The PDK used here is IHP SG13G2 with a modified .lib file: the timing, capacitance and power values were changed, while the .lef, .gds and wire RC files are unchanged. All results below are for the modified .lib, and differ from what the original PDK gives.

$ cat src/rtl/cpu_cycle_ctrl_pkg.sv
// Shared types and constants for the RV32I multi-cycle sequencer.
package cpu_cycle_ctrl_pkg;

    localparam int unsigned STATE_W     = 3;
    localparam int unsigned IRQ_LEVEL_W = 3;
    localparam int unsigned TIMEOUT_DEF = 15;
    localparam int unsigned CNT_W_DEF   = 4;

    typedef enum logic [STATE_W-1:0] {
        S_FETCH = 3'd0,
        S_EXEC  = 3'd1,
        S_MEM   = 3'd2,
        S_WB    = 3'd3,
        S_INTR  = 3'd4,
        S_ERR   = 3'd5
    } state_t;

endpackage

$ cat src/rtl/cpu_cycle_ctrl_if.sv
// Bus handshake and interrupt lines between the sequencer and the memory/IRQ side.
interface cpu_cycle_ctrl_if;
    import cpu_cycle_ctrl_pkg::*;

    logic                   ACKI_n;
    logic                   ACKD_n;
    logic [IRQ_LEVEL_W-1:0] OINT_n;
    logic                   imem_req;
    logic                   mreq;
    logic                   write;
    logic                   IACK_n;
    logic [IRQ_LEVEL_W-1:0] int_level;

    modport master (
        input  ACKI_n, ACKD_n, OINT_n,
        output imem_req, mreq, write, IACK_n, int_level
    );

    modport slave (
        output ACKI_n, ACKD_n, OINT_n,
        input  imem_req, mreq, write, IACK_n, int_level
    );
endinterface

$ cat src/rtl/cpu_cycle_ctrl_wait_timer.sv
// Ack wait counter; expired_c flags the last cycle an ack may still arrive.
module cpu_cycle_ctrl_wait_timer #(
    parameter int unsigned CNT_W   = 4,
    parameter int unsigned TIMEOUT = 15
) (
    input  logic clk,
    input  logic rst,
    input  logic clr,
    input  logic en,
    output logic expired_c
);
    logic [CNT_W-1:0] count;

    always_ff @(posedge clk) begin
        if (rst || clr) begin
            count <= '0;
        end else if (en) begin
            count <= count + CNT_W'(1);
        end
    end

    // One more idle cycle would bring the count to TIMEOUT.
    assign expired_c = (count == CNT_W'(TIMEOUT - 1));
endmodule

$ cat src/rtl/cpu_cycle_ctrl.sv
// Fetch/execute/memory/writeback sequencer with ack timeout and one-deep interrupt nesting.
module cpu_cycle_ctrl
    import cpu_cycle_ctrl_pkg::*;
#(
    parameter int unsigned TIMEOUT = TIMEOUT_DEF,
    parameter int unsigned CNT_W   = CNT_W_DEF
) (
    input  logic                clk,
    input  logic                rst,
    cpu_cycle_ctrl_if.master    bus,
    input  logic                is_load,
    input  logic                is_store,
    input  logic                reg_write,
    input  logic                irq_ret,
    output logic                ir_we,
    output logic                md_we,
    output logic                rf_wr_n,
    output logic                pc_we,
    output logic                pc_vec_sel,
    output logic                bus_err,
    output logic [STATE_W-1:0]  state
);
    state_t                 state_q;
    state_t                 state_next;
    logic [IRQ_LEVEL_W-1:0] mask_q;
    logic [IRQ_LEVEL_W-1:0] saved_mask_q;
    logic [IRQ_LEVEL_W-1:0] level_q;
    logic [IRQ_LEVEL_W-1:0] level;
    logic [IRQ_LEVEL_W-1:0] eff_mask;
    logic                   irq_take;
    logic                   expired_c;
    logic                   imem_req;
    logic                   mreq;
    logic                   write;
    logic                   iack_n;

    cpu_cycle_ctrl_wait_timer #(
        .CNT_W   (CNT_W),
        .TIMEOUT (TIMEOUT)
    ) u_wait_timer (
        .clk       (clk),
        .rst       (rst),
        .clr       (state_next != state_q),
        .en        ((state_q == S_FETCH) || (state_q == S_MEM)),
        .expired_c (expired_c)
    );

    assign level = ~bus.OINT_n;

    // Next-state and per-state control decode.
    always_comb begin
        state_next = state_q;
        imem_req   = 1'b0;
        ir_we      = 1'b0;
        mreq       = 1'b0;
        write      = 1'b0;
        md_we      = 1'b0;
        rf_wr_n    = 1'b1;
        pc_we      = 1'b0;
        pc_vec_sel = 1'b0;
        iack_n     = 1'b1;
        irq_take   = 1'b0;
        eff_mask   = mask_q;

        case (state_q)
            S_FETCH: begin
                imem_req = 1'b1;
                ir_we    = ~bus.ACKI_n;
                if (!bus.ACKI_n) begin
                    state_next = S_EXEC;
                end else if (expired_c) begin
                    state_next = S_ERR;
                end
            end
            S_EXEC: begin
                state_next = (is_load || is_store) ? S_MEM : S_WB;
            end
            S_MEM: begin
                mreq  = 1'b1;
                write = is_store;
                // Load+store together behaves as a store, so no load data latch.
                md_we = is_load & ~is_store & ~bus.ACKD_n;
                if (!bus.ACKD_n) begin
                    state_next = S_WB;
                end else if (expired_c) begin
                    state_next = S_ERR;
                end
            end
            S_WB: begin
                rf_wr_n = ~(reg_write & ~is_store);
                pc_we   = 1'b1;
                if (irq_ret) begin
                    eff_mask = saved_mask_q;
                end
                if (level > eff_mask) begin
                    irq_take   = 1'b1;
                    state_next = S_INTR;
                end else begin
                    state_next = S_FETCH;
                end
            end
            S_INTR: begin
                iack_n     = 1'b0;
                pc_we      = 1'b1;
                pc_vec_sel = 1'b1;
                state_next = S_FETCH;
            end
            S_ERR: begin
                state_next = S_ERR;
            end
            default: begin
                state_next = S_ERR;
            end
        endcase
    end

    // State, interrupt mask bookkeeping and sticky error flag.
    always_ff @(posedge clk) begin
        if (rst) begin
            state_q      <= S_FETCH;
            mask_q       <= '0;
            saved_mask_q <= '0;
            level_q      <= '0;
            bus_err      <= 1'b0;
        end else begin
            state_q <= state_next;
            if (state_q == S_WB && irq_ret) begin
                mask_q <= saved_mask_q;
            end
            if (irq_take) begin
                level_q <= level;
            end
            if (state_q == S_INTR) begin
                saved_mask_q <= mask_q;
                mask_q       <= level_q;
            end
            if (state_next == S_ERR) begin
                bus_err <= 1'b1;
            end
        end
    end

    assign bus.imem_req  = imem_req;
    assign bus.mreq      = mreq;
    assign bus.write     = write;
    assign bus.IACK_n    = iack_n;
    assign bus.int_level = (state_q == S_INTR) ? level_q : mask_q;
    assign state         = state_q;
endmodule
$ cat src/flat_wrapper.sv
// flat-port wrapper written by rule: the top's interface ports become plain ports
module cpu_cycle_ctrl_flat import cpu_cycle_ctrl_pkg::*;
#(
    parameter int unsigned TIMEOUT = TIMEOUT_DEF,
    parameter int unsigned CNT_W   = CNT_W_DEF
)
  (clk, rst, is_load, is_store, reg_write, irq_ret, ir_we, md_we, rf_wr_n, pc_we, pc_vec_sel, bus_err, state, bus_ACKI_n, bus_ACKD_n, bus_OINT_n, bus_imem_req, bus_mreq, bus_write, bus_IACK_n, bus_int_level);
  cpu_cycle_ctrl_if bus_i ();
  input  logic clk;
  input  logic rst;
  input  logic is_load;
  input  logic is_store;
  input  logic reg_write;
  input  logic irq_ret;
  output logic ir_we;
  output logic md_we;
  output logic rf_wr_n;
  output logic pc_we;
  output logic pc_vec_sel;
  output logic bus_err;
  output logic [STATE_W-1:0] state;
  input wire logic [$bits(bus_i.ACKI_n)-1:0] bus_ACKI_n;
  input wire logic [$bits(bus_i.ACKD_n)-1:0] bus_ACKD_n;
  input wire logic [$bits(bus_i.OINT_n)-1:0] bus_OINT_n;
  output wire logic [$bits(bus_i.imem_req)-1:0] bus_imem_req;
  output wire logic [$bits(bus_i.mreq)-1:0] bus_mreq;
  output wire logic [$bits(bus_i.write)-1:0] bus_write;
  output wire logic [$bits(bus_i.IACK_n)-1:0] bus_IACK_n;
  output wire logic [$bits(bus_i.int_level)-1:0] bus_int_level;
  assign bus_i.ACKI_n = bus_ACKI_n;
  assign bus_i.ACKD_n = bus_ACKD_n;
  assign bus_i.OINT_n = bus_OINT_n;
  assign bus_imem_req = bus_i.imem_req;
  assign bus_mreq = bus_i.mreq;
  assign bus_write = bus_i.write;
  assign bus_IACK_n = bus_i.IACK_n;
  assign bus_int_level = bus_i.int_level;
  cpu_cycle_ctrl #(.TIMEOUT(TIMEOUT), .CNT_W(CNT_W)) u_core (.clk(clk), .rst(rst), .bus(bus_i), .is_load(is_load), .is_store(is_store), .reg_write(reg_write), .irq_ret(irq_ret), .ir_we(ir_we), .md_we(md_we), .rf_wr_n(rf_wr_n), .pc_we(pc_we), .pc_vec_sel(pc_vec_sel), .bus_err(bus_err), .state(state));
endmodule
$ cat config.mk
export PLATFORM = ihp-sg13g2
export DESIGN_NAME = cpu_cycle_ctrl_flat
export DESIGN_NICKNAME = d
export VERILOG_FILES = /design/src/rtl/cpu_cycle_ctrl_pkg.sv /design/src/rtl/cpu_cycle_ctrl_if.sv /design/src/rtl/cpu_cycle_ctrl_wait_timer.sv /design/src/rtl/cpu_cycle_ctrl.sv /design/src/flat_wrapper.sv
export SDC_FILE = /design/constraint.sdc
export NUM_CORES = 1
export LEC_CHECK = 0
export BUFFER_PORTS_ARGS = -buffer_cell sg13g2_buf_1
export CORE_AREA = 20 20 83 86
export DETAILED_ROUTE_END_ITERATION = 10
export DIE_AREA = 0 0 103 106
export LIB_FILES = /design/modified/sg13g2_stdcell_typ_1p20V_25C.lib
export PLACE_DENSITY = 0.81
export SYNTH_ARGS = -nofsm -noshare
export SYNTH_HDL_FRONTEND = slang
export SYNTH_SLANG_ARGS = --single-unit
$ cat constraint.sdc
create_clock -name clk -period 1.2 [get_ports clk]
set_input_delay 0.12 -clock clk [delete_from_list [all_inputs] [get_ports clk]]
set_output_delay 0.12 -clock clk [all_outputs]
set_load 0.01 [all_outputs]
$ cat ihp-sg13g2_excerpts/config.mk
# Excerpt of ihp-sg13g2/config.mk
# A value set with ?= is a default, which the design's own settings replace.
export DONT_USE_CELLS += \
sg13g2_lgcp_1 \
sg13g2_sighold \
sg13g2_slgcp_1 \
sg13g2_dfrbp_2
export IO_PLACER_V ?= Metal2
export IO_PLACER_H ?= Metal3
export MIN_ROUTING_LAYER    ?= Metal2
export MAX_ROUTING_LAYER    ?= Metal5
$ cat ihp-sg13g2_excerpts/tech.lef
# Excerpt of ihp-sg13g2/lef/sg13g2_tech.lef
LAYER Metal2
  TYPE ROUTING ;
  DIRECTION VERTICAL ;
  PITCH 0.48 ;
  WIDTH 0.20 ;
END Metal2
LAYER Metal3
  TYPE ROUTING ;
  DIRECTION HORIZONTAL ;
  PITCH 0.42 ;
  WIDTH 0.20 ;
END Metal3
LAYER Metal4
  TYPE ROUTING ;
  DIRECTION VERTICAL ;
  PITCH 0.48 ;
  WIDTH 0.20 ;
END Metal4
LAYER Metal5
  TYPE ROUTING ;
  DIRECTION HORIZONTAL ;
  PITCH 0.42 ;
  WIDTH 0.20 ;
END Metal5
# Excerpt of ihp-sg13g2/lef/sg13g2_stdcell.lef
SITE CoreSite
  CLASS CORE ;
  SIZE 0.48 BY 3.78 ;
END CoreSite
$ cat ihp-sg13g2_excerpts/setRC.tcl
# Excerpt of ihp-sg13g2/setRC.tcl
# kohm/um and pF/um, for estimates until the routed wires are extracted.
set_layer_rc -layer Metal2 -resistance 2.53519E-03 -capacitance 1.69121E-04
set_layer_rc -layer Metal3 -resistance 1.54329E-03 -capacitance 1.82832E-04
set_layer_rc -layer Metal4 -resistance 6.31424E-04 -capacitance 1.66454E-04
set_layer_rc -layer Metal5 -resistance 6.84051E-04 -capacitance 8.57431E-05
set_wire_rc -signal -resistance 2.07259E-03 -capacitance 1.73072E-04
set_wire_rc -clock -resistance 2.48603E-03 -capacitance 1.44812E-04
$ cat ihp-sg13g2_excerpts/modified/cells.lib
/* Modified .lib (not the original IHP SG13G2 values) */
/* Excerpt of the modified library that the flow read. It holds, for a selection of cell families,
   the type with the most instances after synthesis of the first run. Some cells of the worst setup
   path after synthesis of the first run are included. Some of that path's arcs have their delay
   table, with only the index points near the path's slews and loads. Where several tables fit an
   arc's edges, the slowest sets its delay; tables that set no delay on this path are left out. The
   other tables are samples, cut to their first index points. Everything else is left out. */
/* /design/modified/sg13g2_stdcell_typ_1p20V_25C.lib (modified) */
library (sg13g2_stdcell_typ_1p20V_25C) {
  delay_model : table_lookup;
  capacitive_load_unit (1,pf);
  leakage_power_unit : "1pW";
  time_unit : "1ns";
  voltage_unit : "1V";
  nom_voltage : 1.2;
  power_lut_template (POWER_7x7ds1) {
    variable_1 : input_transition_time;
    variable_2 : total_output_net_capacitance;
  }
  lu_table_template (TIMING_DELAY_7x7ds1) {
    variable_1 : input_net_transition;
    variable_2 : total_output_net_capacitance;
  }
  power_lut_template (passive_POWER_7x1ds1) {
    variable_1 : input_transition_time;
  }
  cell (sg13g2_a21oi_1) {
    area : 9.072;
    cell_leakage_power : 120.201;
    pin (Y) {
      direction : "output";
      function : "!((A1*A2)+B1)";
      max_capacitance : 0.3;
    }
    pin (A1) {
      direction : "input";
      capacitance : 0.00262211;
    }
    pin (A2) {
      direction : "input";
      capacitance : 0.00265306;
    }
    pin (B1) {
      direction : "input";
      capacitance : 0.00250411;
    }
  }
  cell (sg13g2_a221oi_1) {
    area : 14.5152;
    pin (Y) {
      direction : "output";
      function : "!((A1*A2)+(B1*B2)+C1)";
      max_capacitance : 0.3;
      timing () {
        related_pin : "C1";
        timing_sense : negative_unate;
        timing_type : combinational;
        when : "(!A1 * !A2 * B1 * !B2)";
        cell_rise (TIMING_DELAY_7x7ds1) {
          index_1 ("0.0186, 0.0966");
          index_2 ("0.001, 0.0234, 0.039");
          values ( \
            "0.0468433, 0.175471, 0.263107", \
            "0.0687097, 0.200339, 0.288357" \
          );
        }
      }
    }
    pin (A1) {
      direction : "input";
      capacitance : 0.0025809;
    }
    pin (A2) {
      direction : "input";
      capacitance : 0.00261215;
    }
    pin (B1) {
      direction : "input";
      capacitance : 0.00254434;
    }
    pin (B2) {
      direction : "input";
      capacitance : 0.00262791;
    }
    pin (C1) {
      direction : "input";
      capacitance : 0.00248463;
    }
  }
  cell (sg13g2_and2_1) {
    area : 9.072;
    cell_leakage_power : 257.331;
    pin (X) {
      direction : "output";
      function : "(A*B)";
      max_capacitance : 0.3;
      timing () {
        related_pin : "A";
        timing_sense : positive_unate;
        timing_type : combinational;
        cell_rise (TIMING_DELAY_7x7ds1) {
          index_1 ("0.0186, 0.0966");
          index_2 ("0.001, 0.0234, 0.039");
          values ( \
            "0.0457453, 0.0932066, 0.123362", \
            "0.0679562, 0.116089, 0.146192" \
          );
        }
      }
    }
    pin (A) {
      direction : "input";
      capacitance : 0.00226288;
    }
    pin (B) {
      direction : "input";
      capacitance : 0.00225715;
    }
  }
  cell (sg13g2_buf_8) {
    area : 23.5872;
    cell_leakage_power : 976.693;
    pin (X) {
      direction : "output";
      function : "A";
      max_capacitance : 2.4;
      timing () {
        related_pin : "A";
        timing_sense : positive_unate;
        timing_type : combinational;
        cell_rise (TIMING_DELAY_7x7ds1) {
          index_1 ("0.0186, 0.0966, 0.174");
          index_2 ("0.001, 0.1872, 0.312");
          values ( \
            "0.069838, 0.160889, 0.215723", \
            "0.117098, 0.209619, 0.264266", \
            "0.147845, 0.24282, 0.29735" \
          );
        }
      }
    }
    pin (A) {
      direction : "input";
      capacitance : 0.00796618;
    }
  }
  cell (sg13g2_dfrbpq_1) {
    area : 48.9888;
    cell_leakage_power : 1133.35;
    pin (Q) {
      direction : "output";
      function : "IQ";
      max_capacitance : 0.3;
      timing () {
        related_pin : "CLK";
        timing_sense : non_unate;
        timing_type : rising_edge;
        cell_rise (TIMING_DELAY_7x7ds1) {
          index_1 ("0.0186, 0.0966");
          index_2 ("0.001, 0.0234");
          values ( \
            "0.14537, 0.206047", \
            "0.180311, 0.241523" \
          );
        }
      }
    }
    pin (CLK) {
      direction : "input";
      capacitance : 0.0025758;
      internal_power () {
        rise_power (passive_POWER_7x1ds1) {
          index_1 ("0.0186, 0.0966");
          values ( \
            "0.0111573, 0.0107671" \
          );
        }
      }
    }
    pin (D) {
      direction : "input";
      capacitance : 0.00132025;
    }
    pin (RESET_B) {
      direction : "input";
      capacitance : 0.00473059;
    }
    ff (IQ,IQN) {
      clear : "RESET_B'";
      clocked_on : "CLK";
      next_state : "D";
    }
  }
  cell (sg13g2_inv_1) {
    area : 5.4432;
    cell_leakage_power : 121.596;
    pin (Y) {
      direction : "output";
      function : "!(A)";
      max_capacitance : 0.3;
      timing () {
        related_pin : "A";
        timing_sense : negative_unate;
        timing_type : combinational;
        cell_rise (TIMING_DELAY_7x7ds1) {
          index_1 ("0.0186, 0.0966");
          index_2 ("0.001, 0.0234, 0.039");
          values ( \
            "0.0172743, 0.0713134, 0.107635", \
            "0.0334601, 0.106998, 0.144767" \
          );
        }
      }
    }
    pin (A) {
      direction : "input";
      capacitance : 0.00318287;
    }
  }
  cell (sg13g2_mux2_2) {
    area : 19.9584;
    cell_leakage_power : 575.283;
    pin (X) {
      direction : "output";
      function : "(!S*A0)+(S*A1)";
      max_capacitance : 0.6;
      timing () {
        related_pin : "S";
        timing_sense : positive_unate;
        timing_type : combinational;
        when : "(!A0 * A1)";
        cell_fall (TIMING_DELAY_7x7ds1) {
          index_1 ("0.0186, 0.0966");
          index_2 ("0.001, 0.0468");
          values ( \
            "0.0970193, 0.156074", \
            "0.120585, 0.179635" \
          );
        }
      }
    }
    pin (A0) {
      direction : "input";
      capacitance : 0.00218994;
    }
    pin (A1) {
      direction : "input";
      capacitance : 0.00227146;
    }
    pin (S) {
      direction : "input";
      capacitance : 0.00398332;
    }
  }
  cell (sg13g2_nand2_1) {
    area : 7.2576;
    cell_leakage_power : 186.052;
    pin (Y) {
      direction : "output";
      function : "!(A*B)";
      max_capacitance : 0.3;
      internal_power () {
        related_pin : "B";
        rise_power (POWER_7x7ds1) {
          index_1 ("0.0186, 0.0966");
          index_2 ("0.001, 0.0234");
          values ( \
            "0.00234014, 0.00251714", \
            "0.00215713, 0.00235383" \
          );
        }
      }
    }
    pin (A) {
      direction : "input";
      capacitance : 0.0026262;
    }
    pin (B) {
      direction : "input";
      capacitance : 0.00271009;
    }
  }
  cell (sg13g2_nand3b_1) {
    area : 12.7008;
    pin (Y) {
      direction : "output";
      function : "!(!A_N*B*C)";
      max_capacitance : 0.3;
      timing () {
        related_pin : "B";
        timing_sense : negative_unate;
        timing_type : combinational;
        cell_fall (TIMING_DELAY_7x7ds1) {
          index_1 ("0.0186, 0.0966, 0.174");
          index_2 ("0.001, 0.0234");
          values ( \
            "0.0416113, 0.142391", \
            "0.0599606, 0.167195", \
            "0.0725318, 0.19021" \
          );
        }
      }
    }
    pin (A_N) {
      direction : "input";
      capacitance : 0.00202253;
    }
    pin (B) {
      direction : "input";
      capacitance : 0.00270551;
    }
    pin (C) {
      direction : "input";
      capacitance : 0.00272075;
    }
  }
  cell (sg13g2_nor2_1) {
    area : 7.2576;
    cell_leakage_power : 131.848;
    pin (Y) {
      direction : "output";
      function : "!(A+B)";
      max_capacitance : 0.3;
      timing () {
        related_pin : "A";
        timing_sense : negative_unate;
        timing_type : combinational;
        cell_rise (TIMING_DELAY_7x7ds1) {
          index_1 ("0.0186, 0.0966");
          index_2 ("0.001, 0.0234");
          values ( \
            "0.0536933, 0.221334", \
            "0.0839816, 0.261171" \
          );
        }
      }
      internal_power () {
        related_pin : "B";
        rise_power (POWER_7x7ds1) {
          index_1 ("0.0186, 0.0966");
          index_2 ("0.001, 0.0234");
          values ( \
            "0.00289849, 0.00344062", \
            "0.00279025, 0.00311195" \
          );
        }
      }
    }
    pin (A) {
      direction : "input";
      capacitance : 0.00218929;
    }
    pin (B) {
      direction : "input";
      capacitance : 0.00210172;
    }
  }
  cell (sg13g2_o21ai_1) {
    area : 9.072;
    cell_leakage_power : 162.099;
    pin (Y) {
      direction : "output";
      function : "!((A1+A2)*B1)";
      max_capacitance : 0.3;
      timing () {
        related_pin : "A1";
        timing_sense : negative_unate;
        timing_type : combinational;
        cell_rise (TIMING_DELAY_7x7ds1) {
          index_1 ("0.0186, 0.0966");
          index_2 ("0.001, 0.0234");
          values ( \
            "0.0835519, 0.279534", \
            "0.119185, 0.32004" \
          );
        }
      }
    }
    pin (A1) {
      direction : "input";
      capacitance : 0.00242752;
    }
    pin (A2) {
      direction : "input";
      capacitance : 0.00240523;
    }
    pin (B1) {
      direction : "input";
      capacitance : 0.00231093;
    }
  }
  cell (sg13g2_or2_1) {
    area : 9.072;
    cell_leakage_power : 250.471;
    pin (X) {
      direction : "output";
      function : "(A+B)";
      max_capacitance : 0.3;
      timing () {
        related_pin : "B";
        timing_sense : positive_unate;
        timing_type : combinational;
        cell_fall (TIMING_DELAY_7x7ds1) {
          index_1 ("0.0186, 0.0966, 0.174");
          index_2 ("0.001, 0.0234, 0.039");
          values ( \
            "0.0756943, 0.1327, 0.164253", \
            "0.10382, 0.161586, 0.193426", \
            "0.123768, 0.182868, 0.214912" \
          );
        }
      }
    }
    pin (A) {
      direction : "input";
      capacitance : 0.00190094;
    }
    pin (B) {
      direction : "input";
      capacitance : 0.00176878;
    }
  }
  cell (sg13g2_tiehi) {
    area : 7.2576;
    cell_leakage_power : 63.292;
    pin (L_HI) {
      direction : "output";
      function : "1";
    }
  }
  cell (sg13g2_xor2_1) {
    area : 14.5152;
    cell_leakage_power : 277.226;
    pin (X) {
      direction : "output";
      function : "(A^B)";
      max_capacitance : 0.3;
      timing () {
        related_pin : "A";
        timing_sense : non_unate;
        timing_type : combinational;
        cell_rise (TIMING_DELAY_7x7ds1) {
          index_1 ("0.0186, 0.0966, 0.174");
          index_2 ("0.001, 0.0234, 0.039");
          values ( \
            "0.0434574, 0.141094, 0.207964", \
            "0.0646313, 0.165588, 0.232676", \
            "0.077589, 0.186206, 0.253856" \
          );
        }
      }
    }
    pin (A) {
      direction : "input";
      capacitance : 0.00574527;
    }
    pin (B) {
      direction : "input";
      capacitance : 0.00513561;
    }
  }
}
(results with the modified .lib)
-- Word level (Yosys, flattened, before mapping)
Index checks and enable logic that the tools add are counted.
- register bits: 17
- bits of input ports: 11
- output and inout port bits: 16
- logic and storage cells: 52
- add/sub/neg operators: 1
- magnitude comparators: 1
- equality and inequality tests: 7
- multiplexer cells: 22
- bitwise gates (word level): 8
- reduce and logical (&&, ||, !) cells: 7
- operators by type and width (operator ; count):
    $mux W3 ; 9
    $pmux W3 S5 ; 1
    $mux W1 ; 12
    $eq A3 B2 Y1 const B ; 2
    $eq A3 B3 Y1 const B ; 2
    $add A4 B1 Y4 const B ; 1
    $eq A4 B4 Y1 const B ; 1
    $not A1 Y1 ; 4
    $and A1 B1 Y1 ; 3
    $eq A3 B1 Y1 const B ; 1
    $gt A3 B3 Y1 ; 1
    $logic_not A3 Y1 ; 1
    $logic_or A1 B1 Y1 ; 3
    $ne A3 B3 Y1 ; 1
    $not A3 Y3 ; 1
    $reduce_bool A2 Y1 ; 1
    $reduce_or A2 Y1 ; 1
    $logic_and A1 B1 Y1 ; 1

-- Logic depth before layout (Yosys ltp)
Gate-level depths: netlist of the first run.
- word-level depth: 7
- depth in mapped cells: 6
- gate-level depth less buffers: 5

-- By module
A second synthesis of the first run with hierarchy kept.
- cells, all modules: 130
- area total of the unflattened synthesis: 1950.4 µm²
- by module, submodules not included (module ; instances ; cells each ; area an instance (µm²)):
    cpu_cycle_ctrl ; 1 ; 112 ; 1591.2
    cpu_cycle_ctrl_wait_timer ; 1 ; 18 ; 359.3

-- Worst setup path after synthesis of the first run
No wires, ideal clock.
- path kind: reg2reg
- start point: register u_core.state_q[1] (netlist: u_core.state[1])
- end point: register u_core.level_q[1]
- library setup time: 0.111 ns
- data arrival time: 0.770 ns
- required time: 1.089 ns
- slack: 0.319 ns
- stages on the path, launching flop included: 7
- cell sequence: dfrbpq_1 buf_8 nand3b_1 or2_1 a221oi_1 a22oi_1 mux2_2
- word-level cells in the longest chain between the ends: 2
- RTL lines (item ; line ; RTL):
    from (decl) ; cpu_cycle_ctrl.sv:23 ; state_t state_q;
    from (signal assigned) ; cpu_cycle_ctrl.sv:126 ; state_q <= state_next;
    $eq A3 B2 Y1 ; cpu_cycle_ctrl.sv:65 ; case (state_q)
    $mux W1 ; cpu_cycle_ctrl.sv:65 ;
    to (signal assigned) ; cpu_cycle_ctrl.sv:131 ; level_q <= level;
    to (decl) ; cpu_cycle_ctrl.sv:27 ; logic [IRQ_LEVEL_W-1:0] level_q;
Every way passes these cells.
A chain may end at the register's enable or synchronous reset.

-- Worst setup path after layout of the first run
- start point: register u_core.state_q[0] (netlist: u_core.state[0])
- end point: output port bus_int_level[2]
- word-level cells in the longest chain between the ends: 2
- RTL lines (item ; line ; RTL):
    $eq A3 B3 Y1 ; cpu_cycle_ctrl.sv:147 ; assign bus.int_level = (state_q == S_INTR) ? level_q : mask_q;
    $mux W3 ; cpu_cycle_ctrl.sv:147 ;
    to (decl) ; flat_wrapper.sv:29 ; output wire logic [$bits(bus_i.int_level)-1:0] bus_int_level;
Every way passes these cells.

-- Use of the excerpt's cells after synthesis of the first run
- cells by type (cell ; count ; total area (µm²)):
    dfrbpq_1 ; 17 ; 832.8
    nand2_1 ; 15 ; 108.9
    nor2_1 ; 14 ; 101.6
    inv_1 ; 10 ; 54.4
    a21oi_1 ; 8 ; 72.6
    o21ai_1 ; 8 ; 72.6
    mux2_2 ; 5 ; 99.8
    and2_1 ; 4 ; 36.3
    xor2_1 ; 3 ; 43.5
    or2_1 ; 3 ; 27.2
    nand3b_1 ; 2 ; 25.4
    buf_8 ; 1 ; 23.6
    a221oi_1 ; 1 ; 14.5
    tiehi ; 1 ; 7.3
    other types (15) ; 32 ; 353.7
    all cells ; 124 ; 1874.2

-- Worst setup path after synthesis of the first run, arc by arc
No wires, ideal clock.
- path kind: reg2reg
- launch clock arrival: 0.0000 ns
- arc by arc (cell ; arc ; transitions ; input slew (ns) ; load (pF) ; arc delay (ns) ; arrival at the output (ns)):
    dfrbpq_1 ; CLK -> Q ; rise -> rise ; 0.0000 ; 0.0181 ; 0.1833 ; 0.1833
    buf_8 ; A -> X ; rise -> rise ; 0.0770 ; 0.0244 ; 0.1168 ; 0.3001
    nand3b_1 ; B -> Y ; rise -> fall ; 0.0354 ; 0.0104 ; 0.0886 ; 0.3887
    or2_1 ; B -> X ; fall -> fall ; 0.0862 ; 0.0024 ; 0.1037 ; 0.4924
    a221oi_1 ; C1 -> Y ; fall -> rise ; 0.0243 ; 0.0027 ; 0.0581 ; 0.5505
    a22oi_1 ; A1 -> Y ; rise -> fall ; 0.0800 ; 0.0144 ; 0.1012 ; 0.6517
    mux2_2 ; S -> X ; fall -> fall ; 0.0875 ; 0.0013 ; 0.1182 ; 0.7700
- data arrival time: 0.7700 ns
- required time: 1.0885 ns
- slack: 0.3186 ns

(results with the modified .lib)
==> reports/qor.csv, run 1 <==
metric;value;unit
post-synthesis sequential area ratio;0.4444;
power density cells;519.3;mW/mm2
Sw Ratio;0.1840;
Final Max Tran Viols;0;
WP buf/inv;2;
Crit Reg-Reg Startpoint;u_core.state[1]$_SDFF_PP0_;
Syn Inst Count;124;
Hold Vio Cnt, Final;0;
worst skew pair latency;250;ps
RSZ-0062 raised after global routing;no;
Setup crit end kind;output port;
die height;106;um
DP Area;0.002183;mm2
All-Layer GR Usage;0.05154;
Rows;16;
DRT Pass-1 Iters;4;
worst hold slack;119.0;ps
WP data required;1080;ps
Hold WC Path Type;input pin to flop;
CTS tree;done;
max-cap violation count;0;
area share of the leading cell type in the synthesized netlist;0.4444;
fin crit share;0.9172;
Final setup violation count;0;
DRC Markers;0;
Final Non-Filler Cells;178;
sequential power share;0.679;
WL final;3805;um
slowest stage cell, crit path;dfrbpq_2;
Clk pwr share;0.193;
Metal2 Routed Length;2257;um
Pwr Total;1.192;mW
Routability Congestion;0.4725;
CP peak stage delay;210;ps
dpl cells;169;
antenna violations before repair;0;
antenna cells;0;
crit-path max FO;8;
worst path cell trace;nor2_2, and2_2, buf_8, nand2_1, o21ai_1, buf_2;
CORE AREA;0.003774;mm2
I/O Buffers;26;
Clock Tree Buf Depth;2;
global routing usage on Metal2;0.1457;
LEAKAGE;127.6;nW
Reg2Reg Setup Slack;180;ps
largest net degree at the start of global routing;9;
synthesized cell area;0.001874;mm2
CP Launch Type;flop;
Routed WL per cell;21.38;um
Clock Pin Slew Worst Setup and Hold Paths;70;ps
final period demand of the worst path;1101;ps
Initial DRC Count;58;
GR Util Metal3;0.07176;
most common cell after layout, fill and taps aside;buf_1;
GR peak layer;Metal2;
Critical Path AT;980;ps
Slew HR;0.8953;
Unique masters post-synth;29;
Metal4 Resource Use GR;0;
post-route setup TNS;0;ps
synth warn;1;
pins over their fanout limit;0;
global route overflow;0;
vias in the first global route;949;
Area Overhead vs Synth;22.46;%
clk sinks;17;
Starting Density;0.4966;
clk_skew;9.311;ps
H-tree depth;2;
syn_area_per_cell;15.12;um2
Slew @ Worst Pin;262.5;ps
cts hold-fix bufs;0;
VDD IR max;3.375;mV
main area contributors after synthesis;dfrbpq_1, nand2_1, nor2_1, mux2_2, a21oi_1;
Combinational Power Share;0.128;
status;finished, final reports clean;
I/O pins;27;
register bit count reported by yosys;17;
Final #Nets;188;
n_taps;0;
critical path class;flop to output port;
Root Driver;buf_2;
routed vias;954;
most frequent cells in the layout;buf_1, tiehi, nand2_1, dfrbpq_1, nor2_1;
Num CTS Buffers;5;
Detail Placement HPWL;2958;um
post-route cell area;0.002295;mm2
Max Fclk;908.5;MHz
first-pass GRT wire length;5997;um
hold_sp;rst;
Metal3 WL;1450;um
net load switching power;219.3;uW
full die area;0.01092;mm2
Metal4 WL;97;um
Die Wd;103;um
internal power;972.4;uW
Final ANT Viol Nets;0;
share of layout cells above drive strength 1;0.1348;
CP delay by family, top;buffers and inverters;
Yosys top cell by area;dfrbpq_1;
Vias per Instance;5.360;
Critical Path Start;u_core.state[0]$_SDFF_PP0_;
power by group through the flow:
stage          sequential [mW]  combinational [mW]  clock (mW)
2_1_floorplan            0.820               0.107           0
3_3_place_gp             0.821               0.143           0
3_5_place_dp             0.822               0.145           0
4_1_cts                  0.805               0.147       0.239
5_1_grt                  0.810               0.171       0.255
6_report                 0.809               0.153       0.230
timing repair:
action,in CTS,in global routing
pin swaps,0,2
setup buffers,0,1
endpoints found under the setup margin,2,4
resized for setup,4,6
through the flow:
stage,setup slack (ps),util
final,99.34,0.6082
after floorplan,318.6,-
after detailed placement,206.2,0.5784
after CTS,1.556,0.5995
after global routing,2.875,0.6082
after global placement,189.6,0.5784
worst register-to-register path, stage delays in order, from the launching register on:
cell,delay [ps]
dfrbpq_2,200
buf_1,140
mux2_2,130
inv_1,30
nor3_1,120
o21ai_1,120
o21ai_1,160
path summary, 6_finish.rpt:
| check | to | depth (start not counted) |
|---|---|---|
| hold / removal | u_core.state[2]$_SDFF_PP0_ | 2 |
| setup / recovery | bus_int_level[2] | 6 |
| hold reg to reg | u_core.mask_q[0]$_SDFFE_PP0P_ | 2 |
| setup reg to reg | u_core.bus_err$_SDFFE_PP0P_ | 6 |
flip-flops by register name, summed over array words and instances, names as in the netlist:
signal / flops
u_core.state: 3
u_core.mask_q: 3
u_core.level_q: 3
u_core.u_wait_timer.count: 4
u_core.bus_err: 1
u_core.saved_mask_q: 3
cells in the mapped netlist:
library cell / instances
dfrbpq_1: 17
nor2_1: 14
xnor2_1: 1
nand2_1: 15
mux2_1: 3
nor3_1: 4
nand4_1: 2
xor2_1: 3
and3_1: 1
mux2_2: 5
a221oi_1: 1
a21o_1: 4
buf_2: 1
or2_1: 3
nor2b_1: 5
or2_2: 1
tiehi: 1
nand3b_1: 2
or3_1: 1
a21oi_1: 8
buf_8: 1
nand3_1: 2
o21ai_1: 8
buf_1: 1
a22oi_1: 2
nand2b_1: 3
and2_1: 4
nor2_2: 1
inv_1: 10
logic make-up after synthesis:
| kind of cell | share of synthesized area |
|---|---|
| AND/OR/NAND/NOR | 0.2643 |
| multiplexers | 0.08229 |
| buffers and inverters | 0.05034 |
| flip-flops | 0.4444 |
| AO/OA/AOI/OAI | 0.1239 |
| XOR/XNOR | 0.03098 |
| other | 0.003872 |
per-layer routing:
layer / part of all wire / vias to the layer above
Metal1: - / 515
Metal2: 0.59 / 424
Metal3: 0.38 / 15
Metal4: 0.025 / 0
Metal5: 0 / -
area by class of cell:
type / count / area [um2]
Tie cell: 17 / 123.4
Multi-Input combinational cell: 93 / 945.3
Sequential cell: 17 / 836.4
Inverter: 10 / 56.25
Clock buffer: 8 / 72.58
Timing Repair Buffer: 33 / 261.3
Fill cell: 217 / 1479
(Power assumes the default switching activity.)
==> run 2: changes to the inputs <==
--- a/config.mk
+++ b/config.mk
@@ -6,11 +6,13 @@
 export NUM_CORES = 1
 export LEC_CHECK = 0
 export BUFFER_PORTS_ARGS = -buffer_cell sg13g2_buf_1
-export CORE_AREA = 20 20 83 86
+export CELL_PAD_IN_SITES_DETAIL_PLACEMENT = 0
+export CELL_PAD_IN_SITES_GLOBAL_PLACEMENT = 1
+export CORE_MARGIN = 20
+export CORE_UTILIZATION = 41
 export DETAILED_ROUTE_END_ITERATION = 10
-export DIE_AREA = 0 0 103 106
 export LIB_FILES = /design/modified/sg13g2_stdcell_typ_1p20V_25C.lib
-export PLACE_DENSITY = 0.81
+export PLACE_DENSITY = 0.87
 export SYNTH_ARGS = -nofsm -noshare
 export SYNTH_HDL_FRONTEND = slang
 export SYNTH_SLANG_ARGS = --single-unit
(results with the modified .lib)
==> run 2 against run 1 <==
  * Sequential power down 0.5%
  * Sequential share of layout area down 0.68 points
  * Global-route usage down 0.33 points
  * Non-clock buffer count up 7
  * Combinational power up 3%
  * Register-to-register slack about the same
  * Final cell count up 3.9%
  * Fmax down 0.48%
  * Critical path type unchanged
  * Critical endpoint is now bus_int_level[0]
  * Largest cell class unchanged
==> reports/qor.csv, run 2 (synthesis gave the netlist of run 1 again) <==
metric;value;unit
internal power;975.2;uW
R2R depth;6;
Sw Ratio;0.1832;
Final setup violation count;0;
I/O pins;27;
Critical Path AT;990;ps
first-pass GRT wire length;5796;um
global routing usage on Metal2;0.1331;
dpl cells;169;
DRC Markers;0;
fin crit share;0.9216;
Detail Placement HPWL;2845;um
H-tree depth;2;
largest net degree at the start of global routing;9;
power density cells;510.6;mW/mm2
Final Max Tran Viols;0;
share of layout cells above drive strength 1;0.1135;
Initial DRC Count;53;
Vias per Instance;5.059;
most common cell after layout, fill and taps aside;buf_1;
antenna violations before repair;0;
status;finished, final reports clean;
Metal4 Resource Use GR;0;
WP data required;1080;ps
Routed WL per cell;19.34;um
Clock Tree Buf Depth;2;
Hold WC Path Type;input pin to flop;
sequential power share;0.674;
critical path class;flop to output port;
Setup crit end kind;output port;
Final ANT Viol Nets;0;
GR peak layer;Metal2;
Area Overhead vs Synth;24.78;%
Critical Path Start;u_core.state[0]$_SDFF_PP0_;
WL final;3578;um
I/O Buffers;26;
VDD IR max;5.386;mV
full die area;0.01158;mm2
Rows;17;
post-place setup slack;188.8;ps
DRT Pass-1 Iters;4;
Hold Vio Cnt, Final;0;
max-cap violation count;0;
post-route cell area;0.002339;mm2
Final #Nets;195;
worst skew pair latency;240;ps
Pwr Total;1.194;mW
Die Wd;107.6;um
GR Util Metal3;0.06829;
Starting Density;0.4340;
Max Fclk;904.2;MHz
Slew HR;0.9048;
pins over their fanout limit;0;
CORE AREA;0.004318;mm2
antenna cells;0;
Slew @ Worst Pin;238.8;ps
All-Layer GR Usage;0.04824;
global route overflow;0;
Largest register FFs;4;
Final Non-Filler Cells;185;
vias in the first global route;937;
cts hold-fix bufs;0;
post-route worst setup slack;94.03;ps
routed vias;936;
clk_skew;7.022;ps
LEAKAGE;159.1;nW
crit-path max FO;6;
CP Launch Type;flop;
CP endpoint;bus_int_level[0];
Combinational Power Share;0.131;
DP Area;0.002183;mm2
die height;107.6;um
most frequent cells in the layout;buf_1, tiehi, nand2_1, dfrbpq_1, nor2_1;
Num CTS Buffers;5;
Reg-to-Reg End;u_core.bus_err$_SDFFE_PP0P_;
Crit Reg-Reg Startpoint;u_core.state[1]$_SDFF_PP0_;
Reg2Reg Setup Slack;170;ps
Root Driver;buf_2;
Largest Register;u_core.u_wait_timer.count;
Clock Pin Slew Worst Setup and Hold Paths;70;ps
Routability Congestion;0.4581;
CTS tree;done;
net load switching power;218.8;uW
n_taps;0;
clk sinks;17;
final period demand of the worst path;1106;ps
Clk pwr share;0.194;
## run 2: cell types whose count changed in the layout (fill, tap and decap cells not counted), sizes merged
cell / delta
buf: +7
## run 2: worst min-delay path by stage
stage | start | end | slack (ps) | depth (start not counted)
after floorplan | rst | u_core.state[0]$_SDFF_PP0_ | 210 | 2
after global placement | u_core.level_q[2]$_SDFFE_PP0P_ | u_core.mask_q[2]$_SDFFE_PP0P_ | 260 | 2
after detailed placement | u_core.level_q[1]$_SDFFE_PP0P_ | u_core.mask_q[1]$_SDFFE_PP0P_ | 260 | 2
after CTS | rst | u_core.mask_q[2]$_SDFFE_PP0P_ | 90 | 2
after global routing | rst | u_core.mask_q[2]$_SDFFE_PP0P_ | 100 | 2
final | rst | u_core.mask_q[2]$_SDFFE_PP0P_ | 100 | 2
## run 2: cell type report
cell class	instances	area, um2
fillers	273	1980
multi-input cells	93	941.7
flip-flops and latches	17	836.4
repair buffers	40	310.3
tie cells	17	123.4
clock buffers	8	72.58
inverters	10	54.43
## run 2: per-stage QoR
| step | hold slack [ps] | TNS [ps] | utilization |
|---|---|---|---|
| after floorplan | 214.7 | 0 | - |
| after global placement | 257.4 | 0 | 0.5055 |
| after detailed placement | 257.1 | 0 | 0.5055 |
| after CTS | 93.92 | 0 | 0.5273 |
| after global routing | 97.84 | -7.091 | 0.5416 |
| final | 104.1 | 0 | 0.5416 |
## run 2: worst max-delay path: stages (launching register included)
cell and delay (ps):
dfrbpq_2 200, nor2_1 90, and2_2 110, buf_8 100, nand2_1 50, o21ai_1 60
buf_2 130
## run 2: metal layers
| metal | routed length (um) | part of all wire | vias up |
|---|---|---|---|
| Metal4 | 131 | 0.037 | 0 |
| Metal3 | 1402 | 0.39 | 19 |
| Metal5 | 0 | 0 | - |
| Metal1 | - | - | 529 |
| Metal2 | 2044 | 0.57 | 388 |
## run 2: timing repair
| action | 4_1_cts | 5_1_grt |
|---|---|---|
| setup endpoints to repair | 2 | 5 |
| pin swaps | 0 | 1 |
| setup buffers | 0 | 8 |
| gates resized for setup | 5 | 2 |
| cloned | 0 | 0 |
## run 2: power groups by stage
stage	Clock (mW)	Combinational, mW	Sequential [mW]
CTS	0.242	0.149	0.805
floorplan	0	0.107	0.820
detailed placement	0	0.146	0.821
finish	0.232	0.157	0.805
global route	0.269	0.179	0.804
global placement	0	0.146	0.820
==> run 3: changes to the inputs <==
--- a/config.mk
+++ b/config.mk
@@ -6,6 +6,7 @@
 export NUM_CORES = 1
 export LEC_CHECK = 0
 export BUFFER_PORTS_ARGS = -buffer_cell sg13g2_buf_1
+export CAP_MARGIN = 20
 export CELL_PAD_IN_SITES_DETAIL_PLACEMENT = 0
 export CELL_PAD_IN_SITES_GLOBAL_PLACEMENT = 1
 export CORE_MARGIN = 20
==> constraint.sdc (replaced) <==
create_clock -name clk -period 1.07 [get_ports clk]
set_input_delay 0.107 -clock clk [delete_from_list [all_inputs] [get_ports clk]]
set_output_delay 0.107 -clock clk [all_outputs]
set_load 0.01 [all_outputs]
(results with the modified .lib)
==> run 3 against run 2 <==
  * Wire length is 13% higher
  * Register-to-register slack got worse by 130 ps
  * Core utilization grew 3.0 points
  * Clock power grew 11%
  * Combinational power rose by 34%
  * Largest cell class unchanged
  * Largest power group unchanged
==> reports/qor.csv, run 3 (synthesis gave the netlist of run 1 again) <==
metric;value;unit
antenna violations before repair;0;
full die area;0.01158;mm2
antenna cells;0;
Routed WL per cell;21.12;um
VDD IR max;3.892;mV
clk sinks;17;
crit-path max FO;6;
first-pass GRT wire length;6336;um
area of the multi-input gates;970.7;um2
Root Driver;buf_2;
CORE AREA;0.004318;mm2
cts hold-fix bufs;0;
Vias per Instance;5.385;
Hold Vio Cnt, Final;0;
Final Max Tran Viols;0;
pins over their fanout limit;0;
critical path class;flop to output port;
WL final;4055;um
WP data required;960;ps
RSZ-0062 raised after global routing;yes;
worst skew pair latency;250;ps
Slew @ Worst Pin;169.1;ps
die height;107.6;um
Layout fillers;249;
routed vias;1034;
vias in the first global route;1031;
final period demand of the worst path;1068;ps
fin crit share;0.9978;
Setup crit end kind;output port;
Rows;17;
Critical Path AT;960;ps
CTS tree;done;
Largest Register;u_core.u_wait_timer.count;
Area Overhead vs Synth;31.75;%
Num CTS Buffers;5;
share of layout cells above drive strength 1;0.2031;
Routability Congestion;0.4579;
I/O Buffers;26;
Slew HR;0.9326;
Initial DRC Count;59;
Hold WC Path Type;input pin to flop;
I/O pins;27;
LEAKAGE;156.3;nW
Final #Nets;202;
status;finished, final reports clean;
Detail Placement HPWL;3015;um
power density cells;557.1;mW/mm2
global route overflow;0;
CP Launch Type;flop;
H-tree depth;2;
most common cell after layout, fill and taps aside;buf_1;
Max Fclk;936.6;MHz
n_taps;0;
Die Wd;107.6;um
Clock Pin Slew Worst Setup and Hold Paths;70;ps
Largest register FFs;4;
dpl cells;170;
Final setup violation count;0;
DRT Pass-1 Iters;4;
max-cap violation count;0;
post-route setup TNS;0;ps
Sequential Area;838.3;um2
Final ANT Viol Nets;0;
largest net degree at the start of global routing;9;
DRC Markers;0;
Starting Density;0.4340;
most frequent cells in the layout;buf_1, buf_2, tiehi, nand2_1, dfrbpq_1;
All-Layer GR Usage;0.05169;
Final Non-Filler Cells;192;
clk_skew;8.906;ps
Clock Tree Buf Depth;2;
run 3: cell types whose count changed in the layout (fill, tap and decap cells not counted), moves of 2 or more:
cell    before  now
nor2_1      14   11
buf_1       37   34
nor3_1       4    2
buf_2       10   18
nor2_2       1    4
nor3_2       0    2
buf_8        1    3
run 3: worst paths after layout:
kind / from / end / slack, ps / depth (start not counted)
setup reg to reg: u_core.state[0]$_SDFF_PP0_ / u_core.level_q[1]$_SDFFE_PP0P_ / 40 / 6
hold / removal: rst / u_core.mask_q[2]$_SDFFE_PP0P_ / 120 / 2
setup / recovery: u_core.state[0]$_SDFF_PP0_ / bus_int_level[0] / 2 / 5
hold reg to reg: u_core.level_q[0]$_SDFFE_PP0P_ / u_core.mask_q[0]$_SDFFE_PP0P_ / 280 / 2
run 3: area by class of cell:
class | count | area share
Tie cell | 17 | 0.04996
Clock buffer | 8 | 0.02939
Multi-Input combinational cell | 93 | 0.3931
Sequential cell | 17 | 0.3395
Timing Repair Buffer | 47 | 0.1653
Inverter | 10 | 0.02278
run 3: power breakdown:
| part | internal (mW) | switching (mW) |
|---|---|---|
| clock network | 0.115 | 0.144 |
| logic | 0.109 | 0.102 |
| registers | 0.890 | 0.0158 |
| total | 1.11 | 0.262 |
run 3: routing by layer:
metal	global-route usage	wire length (um)
Metal2	0.1443	2413
Metal3	0.07187	1519
Metal4	0	122
Metal5	0	0
run 3: timing repair:
action | in CTS | in global routing
setup endpoints to repair | 10 | 18
pin swaps | 2 | 7
resized for setup | 11 | 16
setup buffers | 6 | 8
cloned | 0 | 0
run 3: worst max-delay path, cell delays in order, from the launching register on:
cell      delay, ps
dfrbpq_2        210
nor2_2           50
and2_2           80
buf_2           110
o21ai_1         120
buf_2           140
run 3: through the flow:
stage | setup slack (ps) | cell area [um2] | utilization | hold slack (ps) | power (mW)
2_1_floorplan | 188.6 | 1990 | - | 201.7 | 1.040
3_3_place_gp | 119.1 | 2190 | 0.5071 | 251.9 | 1.083
3_5_place_dp | 81.49 | 2190 | 0.5071 | 262.9 | 1.087
4_1_cts | -13.13 | 2330 | 0.5395 | 109.0 | 1.349
5_1_grt | -72.37 | 2469 | 0.5718 | 103.5 | 1.426
6_report | 2.301 | 2469 | 0.5718 | 117.3 | 1.376
